## src/rtl/spi_register_controller.sv

```systemverilog
// Command sequencer and register bank behind an SPI command slave; the bank is
// shared with a local fabric requester through a fixed-priority single-port arbiter.
module spi_register_controller #(
    parameter int                   WORD_SIZE    = 32,
    parameter int                   COMMAND_SIZE = 8,
    parameter int                   NUM_REGS     = 8,
    parameter logic [WORD_SIZE-1:0] ID_VALUE     = 32'h5049434F
) (
    input  logic                              clk,
    input  logic                              rst_n,
    input  logic [COMMAND_SIZE-1:0]           command,
    input  logic                              command_ready,
    input  logic [WORD_SIZE-1:0]              word_received,
    input  logic                              word_rx_complete,
    input  logic                              spi_cs,
    output logic [WORD_SIZE-1:0]              word_to_output,
    input  logic                              local_req,
    input  logic                              local_we,
    input  logic [$clog2(NUM_REGS)-1:0]       local_addr,
    input  logic [WORD_SIZE-1:0]              local_wdata,
    output logic                              local_ack,
    output logic [WORD_SIZE-1:0]              local_rdata,
    output logic [(NUM_REGS-1)*WORD_SIZE-1:0] ctrl_regs,
    output logic                              spi_write_strobe,
    output logic [7:0]                        abort_count
);
    localparam int IDX_W  = COMMAND_SIZE - 1;
    localparam int BANK_W = (NUM_REGS - 1) * WORD_SIZE;
    localparam logic [IDX_W:0] REG_LIMIT = (IDX_W + 1)'(NUM_REGS);

    typedef enum logic [1:0] {IDLE, STAGED, COMMIT} state_t;

    state_t               state_q, state_d;
    logic [IDX_W-1:0]     cmd_idx_q, cmd_idx_d;
    logic                 cmd_wr_q, cmd_wr_d;
    logic                 wr_pend_q, wr_pend_d;
    logic [WORD_SIZE-1:0] wdata_q, wdata_d;
    logic [BANK_W-1:0]    regs_q, regs_d;
    logic [WORD_SIZE-1:0] word_out_q, word_out_d;
    logic                 ack_q, ack_d;
    logic [WORD_SIZE-1:0] rdata_q, rdata_d;
    logic                 strobe_q, strobe_d;
    logic [7:0]           abort_q, abort_d;

    logic                 decode, bump_abort, spi_busy;
    logic [IDX_W-1:0]     loc_idx;

    // Register 0 is the constant ID; anything past the bank reads as zero.
    function automatic logic [WORD_SIZE-1:0] read_bank(input logic [IDX_W-1:0] idx,
                                                       input logic [BANK_W-1:0] bank);
        logic [WORD_SIZE-1:0] val;
        val = '0;
        if (idx == '0) val = ID_VALUE;
        for (int i = 1; i < NUM_REGS; i++) begin
            if (idx == IDX_W'(i)) val = bank[(i-1)*WORD_SIZE +: WORD_SIZE];
        end
        return val;
    endfunction

    function automatic logic is_rw(input logic [IDX_W-1:0] idx);
        return ({1'b0, idx} < REG_LIMIT) && (idx != '0);
    endfunction

    assign loc_idx = IDX_W'(local_addr);

    always_comb begin
        state_d    = state_q;
        cmd_idx_d  = cmd_idx_q;
        cmd_wr_d   = cmd_wr_q;
        wr_pend_d  = wr_pend_q;
        wdata_d    = wdata_q;
        regs_d     = regs_q;
        word_out_d = word_out_q;
        ack_d      = 1'b0;
        rdata_d    = rdata_q;
        strobe_d   = 1'b0;
        abort_d    = abort_q;
        decode     = 1'b0;
        bump_abort = 1'b0;

        case (state_q)
            IDLE: begin
                if (command_ready) decode = 1'b1;
            end
            STAGED: begin
                // A fresh command mid-word abandons the old one and restarts decode.
                if (command_ready) begin
                    bump_abort = 1'b1;
                    decode     = 1'b1;
                end else if (word_rx_complete) begin
                    state_d = COMMIT;
                    if (cmd_wr_q && is_rw(cmd_idx_q)) begin
                        wr_pend_d = 1'b1;
                        wdata_d   = word_received;
                    end
                end else if (spi_cs) begin
                    bump_abort = 1'b1;
                    state_d    = IDLE;
                end
            end
            COMMIT: begin
                state_d   = IDLE;
                wr_pend_d = 1'b0;
                if (wr_pend_q) begin
                    strobe_d = 1'b1;
                    for (int i = 1; i < NUM_REGS; i++) begin
                        if (cmd_idx_q == IDX_W'(i)) regs_d[(i-1)*WORD_SIZE +: WORD_SIZE] = wdata_q;
                    end
                end
            end
            default: state_d = IDLE;
        endcase

        if (decode) begin
            state_d    = STAGED;
            cmd_idx_d  = command[IDX_W-1:0];
            cmd_wr_d   = command[COMMAND_SIZE-1];
            wr_pend_d  = 1'b0;
            word_out_d = read_bank(command[IDX_W-1:0], regs_q);
        end

        if (bump_abort && (abort_q != 8'hFF)) abort_d = abort_q + 8'd1;

        // SPI owns the bank port on decode and commit cycles; the ack cycle is
        // skipped so a request still held high is not serviced twice.
        spi_busy = decode || (state_q == COMMIT);
        if (local_req && !spi_busy && !ack_q) begin
            ack_d   = 1'b1;
            rdata_d = read_bank(loc_idx, regs_q);
            if (local_we) begin
                for (int i = 1; i < NUM_REGS; i++) begin
                    if (loc_idx == IDX_W'(i)) regs_d[(i-1)*WORD_SIZE +: WORD_SIZE] = local_wdata;
                end
            end
        end
    end

    always_ff @(posedge clk or negedge rst_n) begin
        if (!rst_n) begin
            state_q    <= IDLE;
            cmd_idx_q  <= '0;
            cmd_wr_q   <= 1'b0;
            wr_pend_q  <= 1'b0;
            wdata_q    <= '0;
            regs_q     <= '0;
            word_out_q <= '0;
            ack_q      <= 1'b0;
            rdata_q    <= '0;
            strobe_q   <= 1'b0;
            abort_q    <= '0;
        end else begin
            state_q    <= state_d;
            cmd_idx_q  <= cmd_idx_d;
            cmd_wr_q   <= cmd_wr_d;
            wr_pend_q  <= wr_pend_d;
            wdata_q    <= wdata_d;
            regs_q     <= regs_d;
            word_out_q <= word_out_d;
            ack_q      <= ack_d;
            rdata_q    <= rdata_d;
            strobe_q   <= strobe_d;
            abort_q    <= abort_d;
        end
    end

    assign word_to_output   = word_out_q;
    assign local_ack        = ack_q;
    assign local_rdata      = rdata_q;
    assign ctrl_regs        = regs_q;
    assign spi_write_strobe = strobe_q;
    assign abort_count      = abort_q;

endmodule

```

## config.mk

```make
export PLATFORM = asap7
export DESIGN_NAME = spi_register_controller
export DESIGN_NICKNAME = d
export VERILOG_FILES = /design/src/rtl/spi_register_controller.sv
export SDC_FILE = /design/constraint.sdc
export NUM_CORES = 1
export LEC_CHECK = 0
export BUFFER_PORTS_ARGS = -buffer_cell BUFx2_ASAP7_75t_R
export CORE_ASPECT_RATIO = 0.6
export CORE_UTILIZATION = 58
export CORNER = TC
export CTS_CLUSTER_SIZE = 30
export DETAILED_ROUTE_END_ITERATION = 8
export MAX_ROUTING_LAYER = M5
export PLACE_DENSITY_LB_ADDON = 0.3
export SYNTH_ARGS = -nofsm -noshare
export SYNTH_HDL_FRONTEND = slang
export SYNTH_SLANG_ARGS = --single-unit
```

## constraint.sdc

```tcl
# times in ps, capacitances in fF
create_clock -name clk -period 440 [get_ports clk]
set_clock_uncertainty 10 [all_clocks]
set_input_delay 22 -clock clk [delete_from_list [all_inputs] [get_ports clk]]
set_output_delay 22 -clock clk [all_outputs]
set_load 1 [all_outputs]
```

==> results of run 1 <==
[what timing repair did]
| item | 4_1_cts | 5_1_grt |
|---|---|---|
| endpoints found under the setup margin | 0 | 2 |
| setup buffers | 0 | 2 |
| hold buffers | 294 | 0 |
| hold endpoints to repair | 622 | 0 |
[power by group]
group | leakage (uW) | internal, uW | switching [uW] | total (uW)
clock network | 0.0112 | 339 | 334 | 673
logic | 0.174 | 529 | 515 | 1040
registers | 0.0606 | 1060 | 227 | 1280
[routing by layer]
layer  wire length (um)  GRT usage [%]  vias up
M1                    -              -     8611
M2                 2610           48.5    14100
M3                 4870           42.1     4680
M4                 2810           10.6      888
M5                  709           6.34        0
M6                    0              -        0
M7                    0              -        -
[cell families after synthesis]
family          Yosys count  synth area share (%)
compound gates          643                  28.9
buf+inv                 509                  9.75
simple gates            483                  15.5
flops                   341                  45.6
xor+xnor                  5                 0.283
other cells               1                0.0154
[registers in the layout, summed over array words and instances, names as in the netlist]
name / cells
state_q: 2
local_rdata: 32
word_to_output: 32
cmd_wr_q: 1
wdata_q: 32
wr_pend_q: 1
cmd_idx_q: 7
local_ack: 1
abort_count: 8
spi_write_strobe: 1
ctrl_regs: 224
[stage by stage]
step / util [%] / cell area, um2 / hold slack (ps)
2_1_floorplan: - / 299 / -9.16
3_3_place_gp: 67.2 / 326 / 14.0
3_5_place_dp: 67.2 / 326 / 13.9
5_1_grt: 73.2 / 355 / 0.380
6_report: 73.2 / 355 / -0.882
4_1_cts: 73.2 / 355 / 0.420
[worst max-delay path, cell delays in order, from the launching register on]
cell,delay [ps]
DFFASRHQNx1,76
INVx1,28
AO21x1,34
OR2x6,31
INVx4,25
AND5x2,60
BUFx3,56
AO221x1,42
BUFx2,18
[cell usage in the layout (no fill, tap or decap), types with 40 or more instances in the layout]
cell,n
OA21x2,78
AOI22x1,52
AND2x2,69
BUFx2,674
INVx1,344
OR3x1,42
AO221x1,192
NOR2x1,141
OA22x2,59
AO21x1,108
TIEHIx1,341
BUFx3,49
AND3x1,89
AO32x1,40
NAND2x1,59
DFFASRHQNx1,341
[area by class of cell]
class | instances | area, um2
clock buffer | 28 | 7.12
clock inverter | 3 | 0.248
fill | 2490 | 130
inverter | 346 | 15.2
multi-input combinational | 1131 | 127
sequential | 341 | 129
tap | 158 | 4.61
tie | 341 | 14.9
timing repair buffer | 745 | 56.8
[worst paths after layout]
check | to | slack, ps
setup / recovery | ctrl_regs[155] | 16
hold / removal | cmd_idx_q[1] | -0.9
setup reg to reg | ctrl_regs[155] | 16
hold reg to reg | word_to_output[10] | 47
max in group asynchronous | wdata_q[12] | 235
min in group asynchronous | wdata_q[7] | 7
==> results_dict.tcl, run 1 <==
set metrics [dict create \
    outcome "finished, violations left" \
    violations "negative hold slack" \
    ant_nets 0 \
    synth_warnings 1 \
    start_util_pct 58.5 \
    first_pass_iters 5 \
    synthTopCellsByCount "INVx1, DFFASRHQNx1, AO221x1" \
    clock.fmax_ghz 2.36 \
    worstMarginPinSlew_ps 308 \
    grt_use_total_pct 28.3 \
    synth_area_leaders "DFFASRHQNx1, AO221x1, INVx1, NOR2x1, BUFx2" \
    ys_seq_elements 341 \
    hold_class "in2reg" \
    period_share_pct 96.3 \
    synth_top_cell_area_share_pct 45.6 \
    row_count 63 \
    fin_ws_ps 16.2 \
    instances_no_fill 3093 \
    p_total_uw 3000 \
    synth_area_leader_cell "DFFASRHQNx1" \
    timing.hold.ws_ps -0.882 \
    clock_latency_ps 95 \
    synth_most_common_cell "INVx1" \
    finalSetupViolCount 0 \
    wl_per_cell_um 3.56 \
    ir_drop_mv 5.07 \
    path_max_fanout 27 \
    viasPerCell 9.15 \
    cp.required_ps 503 \
    syn_area_per_cell_um2 0.143 \
    die-area_um2 585 \
    power_leakage_uw 0.246 \
    slew_violations 0 \
    root_buffer "BUFx8" \
    drtIter0Drc 1547 \
    coreArea_um2 485 \
    ioPinCount 380 \
    cts_resized 0 \
    grt.overflow.total 0 \
    relSlewSlack_pct 3.67 \
    drc 0 \
    place_congestion 0.757 \
    syn_area_um2 284 \
    reg2reg_from "state_q[1]" \
    place.port_buffers 379 \
    hold_viol_final 3 \
    crit_arrival_ps 487 \
    die_h_um 19.1 \
    ys.flop_type "DFFASRHQNx1" \
    drive_gt1_share_pct 36.1 \
    grt_pass1_wl_um 15400 \
    syn_to_final_growth_pct 25.1 \
    rsz0062_at_grt "false" \
    cts.sinks 341 \
    die_w_um 30.6 \
    ys_seq_area_share_pct 45.6 \
    cts_tree "built" \
    crit_start "state_q[1]" \
    async_reset_ff_share_pct 100 \
    drt_wl_total_um 11000 \
    pre_cts_ws_ps 32.8 \
    h-tree-depth 1 \
    antenna_cells 0 \
    dp.cells 2766 \
    layout_min_cycle_time_ps 424 \
    cap_viol_max_count 0 \
    criticalPathCategory "reg2reg" \
    grt_max_degree 109 \
    netlist_instances 1982 \
    r2r_cells 8 \
    setup_tns_ps 0 \
    min_from "command_ready" \
    start_kind "register" \
    clk_pin_slew_ps 17 \
    numCtsBuffers 18 \
    clk_path_buf_depth 3 \
    powerDensity_nw_per_um2 8450 \
    whs_path_depth 5 \
    grt_pass1_vias 24300 \
    final_nets 3006 \
    endpoint_kind "register" \
    dr_total_vias 28300 \
    hpwl_um 7370 \
    yosysUniqueCellTypes 39 \
]
Power figures use the tool's default switching activity.
==> run 2, diff against run 1 <==
SETUP_SLACK_MARGIN = 40.0   (was not set)
==> run 2 against run 1 <==
  * Largest power group unchanged
  * Register-to-register slack improved by 21 ps
  * Clock-buffer cell count unchanged
  * Sequential power about the same
  * Via count fell by 0.33%
  * The flow still finishes with violations (negative hold slack)
  * Highest routed layer unchanged
  * Clock power hardly changed
  * Sequential cell count unchanged
  * Critical path depth fell by 2
  * Combinational power hardly changed
==> results_dict.tcl, run 2 (same netlist as run 1, synthesis figures left out) <==
set metrics [dict create \
    outcome "finished, violations left" \
    violations "negative hold slack" \
    fillers 2481 \
    dr_total_vias 28200 \
    clock_latency_ps 95 \
    critPathTopFamily "simple AND/OR/NAND/NOR gates" \
    worstMarginPinSlew_ps 305 \
    dr_wl_m4_um 2850 \
    h-tree-depth 1 \
    largest_reg_flops 224 \
    seqPwrFrac_pct 42.7 \
    place_area_um2 326 \
    grt_max_degree 109 \
    relSlewSlack_pct 4.80 \
    clk_pin_slew_ps 19 \
    start_util_pct 58.5 \
    ant_nets 0 \
    row_count 63 \
    period_share_pct 91.5 \
    multi_input_area_um2 127 \
    cap_viol_max_count 0 \
    p_int_uw 1920 \
    ioPinCount 380 \
    timing.hold.ws_ps -0.604 \
    power.switching_uw 1080 \
    slowest_delay_ps 91 \
    power_leakage_uw 0.247 \
    endpoint_kind "register" \
    routed.top_layer "M5" \
    place.port_buffers 379 \
    start_kind "register" \
    setup_tns_ps 0 \
    antenna_cells 0 \
    cts_tree "built" \
    drc 0 \
    first_pass_iters 5 \
    grt_pass1_vias 24300 \
    critical_path.cell_chain "INVx1 -> NOR2x1 -> BUFx6f -> AND2x2 -> AO221x1 -> BUFx2" \
    wl_per_cell_um 3.55 \
    p_total_uw 3000 \
    cts.sinks 341 \
    viasPerCell 9.10 \
    worst_path_max_delay_cell "AND2x2" \
    die_w_um 30.6 \
    die_h_um 19.1 \
    slew_violations 0 \
    grt_use_total_pct 28.3 \
    drive_gt1_share_pct 36.3 \
    path_buf_inv 3 \
    numCtsBuffers 18 \
    clk_path_buf_depth 3 \
    syn_to_final_growth_pct 25.3 \
    die-area_um2 585 \
    reg2reg_slack_ps 38 \
    hold_viol_final 2 \
    finalSetupViolCount 0 \
    place_congestion 0.757 \
    crit_arrival_ps 465 \
    hpwl_um 7370 \
    stdcell_area_um2 356 \
    ir_drop_mv 5.07 \
    grt.overflow.total 0 \
    grt_pass1_wl_um 15400 \
    layout_min_cycle_time_ps 402 \
    root_buffer "BUFx8" \
    coreArea_um2 485 \
    comb_power_share_pct 34.8 \
    clockPowerShare_pct 22.4 \
    clock.fmax_ghz 2.48 \
    path_max_fanout 32 \
    wl_m2_um 2580 \
    wl_m3_um 4840 \
    rsz0062_at_grt "true" \
    hold_class "in2reg" \
    final_common_cell "BUFx2" \
    seq_area_um2 129 \
    drt_wl_total_um 11000 \
    criticalPathCategory "reg2reg" \
    drtIter0Drc 1470 \
    final_cell_mix "BUFx2, INVx1, DFFASRHQNx1, TIEHIx1, AO221x1" \
    powerDensity_nw_per_um2 8440 \
    final_nets 3011 \
    cp.required_ps 503 \
    swShare_pct 35.9 \
]
run 2: repair_timing:
action	4_1_cts	5_1_grt
endpoints found under the setup margin	98	13
pin swaps	0	1
setup buffers	1	6
hold buffers	294	0
hold endpoints to repair	622	0
gates resized for setup	0	4
run 2: area by class of cell:
class,count,area share [%]
clock inverter,3,0.0697
clock buffer,28,2.00
timing repair buffer,750,16.1
inverter,346,4.27
tap,158,1.30
sequential,341,36.4
tie,341,4.20
multi-input combinational,1131,35.7
run 2: tightest hold or removal path, stage by stage:
cell and delay (ps):
BUFx2 15, BUFx2 20, BUFx2 24, AND3x1 19, AO21x1 18
run 2: per-layer routing:
layer  vias to the layer above  global-route usage (%)
M7                           -                       -
M6                           0                       -
M5                           0                    6.34
M4                         911                    10.6
M3                        4665                    42.1
M2                       14000                    48.5
M1                        8621                       -
run 2: worst paths after layout:
| path | startpoint | endpoint | cells after the start |
|---|---|---|---|
| setup / recovery | cmd_idx_q[1] | ctrl_regs[119] | 6 |
| hold / removal | command_ready | cmd_idx_q[1] | 5 |
| setup reg to reg | cmd_idx_q[1] | ctrl_regs[119] | 6 |
| hold reg to reg | word_to_output[10] | word_to_output[10] | 1 |
| max in group asynchronous | rst_n | wdata_q[12] | 7 |
| min in group asynchronous | rst_n | wdata_q[7] | 6 |
run 2: power by group through the flow:
stage | Clock (uW) | Combinational, uW | Sequential (uW)
after floorplan | 0 | 612 | 1240
after global placement | 0 | 947 | 1280
after detailed placement | 0 | 960 | 1290
after CTS | 659 | 1030 | 1270
after global routing | 682 | 1080 | 1290
final | 673 | 1040 | 1280
run 2: per-stage QoR:
stage,util (%),worst slack (ps),hold slack [ps],std cells
after floorplan,-,113,-9.16,2322
after global placement,67.2,42.9,14.0,2766
after detailed placement,67.2,32.8,13.9,2766
after CTS,73.2,43.5,0.420,3092
after global routing,73.3,39.8,0.380,3098
final,73.3,37.5,-0.604,3098
==> run 3, diff against run 2 <==
CORE_UTILIZATION = 55   (was 58)
==> run 3 against run 2 <==
  * The flow still finishes with violations (negative hold slack)
  * Wire length decreased by 0.43%
  * Cell area decreased by 0.13%
  * Sequential share of layout area about the same
  * Non-clock buffer count decreased by 6
==> results_dict.tcl, run 3 (same netlist as run 1, synthesis figures left out) <==
set metrics [dict create \
    outcome "finished, violations left" \
    violations "negative hold slack" \
    period_share_pct 90.7 \
    worstMarginPinSlew_ps 207 \
    grt_busiest_layer "M2" \
    slew_violations 0 \
    finalSetupViolCount 0 \
    die_h_um 19.6 \
    root_buffer "BUFx8" \
    clk_pin_slew_ps 20 \
    reg2reg_from "state_q[1]" \
    ant_nets 0 \
    min_from "command_ready" \
    place.port_buffers 379 \
    grt.overflow.total 0 \
    coreArea_um2 506 \
    crit_arrival_ps 473 \
    critPathTopFamily "compound AO/OA/AOI/OAI gates" \
    wl_per_cell_um 3.54 \
    viasPerCell 8.99 \
    hpwl_um 7450 \
    slowest_delay_ps 76 \
    grt_pass1_vias 24100 \
    r2r_cells 9 \
    largest_reg_flops 224 \
    worst_path_max_delay_cell "AO32x2" \
    reg2reg_slack_ps 41 \
    final_nets 3005 \
    place_congestion 0.760 \
    power_leakage_uw 0.246 \
    powerDensity_nw_per_um2 8410 \
    grt_use_total_pct 27.0 \
    clock.fmax_ghz 2.51 \
    antenna_cells 0 \
    dr_total_vias 27800 \
    rsz0062_at_grt "false" \
    drt_wl_total_um 11000 \
    syn_to_final_growth_pct 25.1 \
    grt_pass1_wl_um 15300 \
    first_pass_iters 7 \
    die_w_um 31.3 \
    criticalPathCategory "reg2reg" \
    path_buf_inv 3 \
    m3_usage_pct 39.7 \
    cp.required_ps 514 \
    p_total_uw 2990 \
    whs_path_depth 4 \
    critical_path.cell_chain "AND2x4 -> AO21x1 -> OR2x6 -> INVx4 -> AO32x2 -> BUFx6f -> NOR2x1 -> AO221x1 -> BUFx2" \
    cts_tree "built" \
    layout_min_cycle_time_ps 399 \
    ir_drop_mv 3.42 \
    ioPinCount 380 \
    hold_viol_final 1 \
    cap_viol_max_count 0 \
    r2r-end "ctrl_regs[23]" \
    path_max_fanout 16 \
    relSlewSlack_pct 35.3 \
    final_cell_mix "BUFx2, INVx1, DFFASRHQNx1, TIEHIx1, AO221x1" \
    hold_class "in2reg" \
    h-tree-depth 1 \
    clock_latency_ps 94 \
    setup_tns_ps 0 \
    use_m4_pct 12.1 \
    fin_ws_ps 40.8 \
    endpoint_kind "register" \
    clk_path_buf_depth 3 \
    cp.depth 9 \
    min_to "word_to_output[4]" \
    drive_gt1_share_pct 36.1 \
    row_count 64 \
    drtIter0Drc 1317 \
    timing.hold.ws_ps -1.01 \
    drc 0 \
    start_util_pct 56.1 \
    numCtsBuffers 18 \
    final_common_cell "BUFx2" \
    die-area_um2 614 \
    cts.sinks 341 \
    start_kind "register" \
    m2_usage_pct 44.7 \
    pre_cts_ws_ps 48.0 \
    grt_max_degree 85 \
]
[run 3: cell count changes in the layout (fill, tap and decap cells not counted), sizes merged]
cell,delta
BUF,-9
INV,+4
[run 3: what timing repair did]
| item | in CTS | in global routing |
|---|---|---|
| hold buffers | 284 | 1 |
| endpoints found under the hold margin | 392 | 2 |
| setup endpoints to repair | 0 | 44 |
| setup buffers | 0 | 6 |
[run 3: layout make-up]
class	count	area [um2]
clock inverter	7	0.758
tie	341	14.9
clock buffer	25	6.56
inverter	346	15.2
sequential	341	129
tap	161	4.69
multi-input combinational	1131	127
fill	2616	151
timing repair buffer	744	56.7
[run 3: report_power, final]
part	internal, uW	leakage (uW)	switching, uW	total [uW]
registers	1060	0.0606	229	1280
clock network	322	0.0111	341	663
logic	527	0.174	513	1040
total	1900	0.246	1080	2990
[run 3: how the worst max path moves through the flow]
stage / from / end / slack [ps]
after global placement: state_q[1] / ctrl_regs[49] / 54
after detailed placement: state_q[1] / ctrl_regs[43] / 48
final: state_q[1] / ctrl_regs[23] / 41
after floorplan: state_q[1] / ctrl_regs[193] / 113
after global routing: state_q[1] / ctrl_regs[122] / 41
after CTS: state_q[1] / ctrl_regs[53] / 41
[run 3: metal layers]
metal,up-vias,routed length [um]
M2,13900,2600
M4,845,2830
M5,0,677
M7,-,0
M1,8610,-
M3,4481,4850
M6,0,0
[run 3: tightest hold or removal path: cells and delay by family]
family,cells,cell delay (ps)
AO/OA/AOI/OAI,1,17
buffers and inverters,2,37
AND/OR/NAND/NOR,1,39
[run 3: stage by stage]
stage	instance area [um2]	utilization (%)	instances
2_1_floorplan	299	-	2322
3_3_place_gp	326	64.5	2773
3_5_place_dp	326	64.5	2773
4_1_cts	354	70.0	3089
5_1_grt	355	70.2	3096
6_report	355	70.2	3096
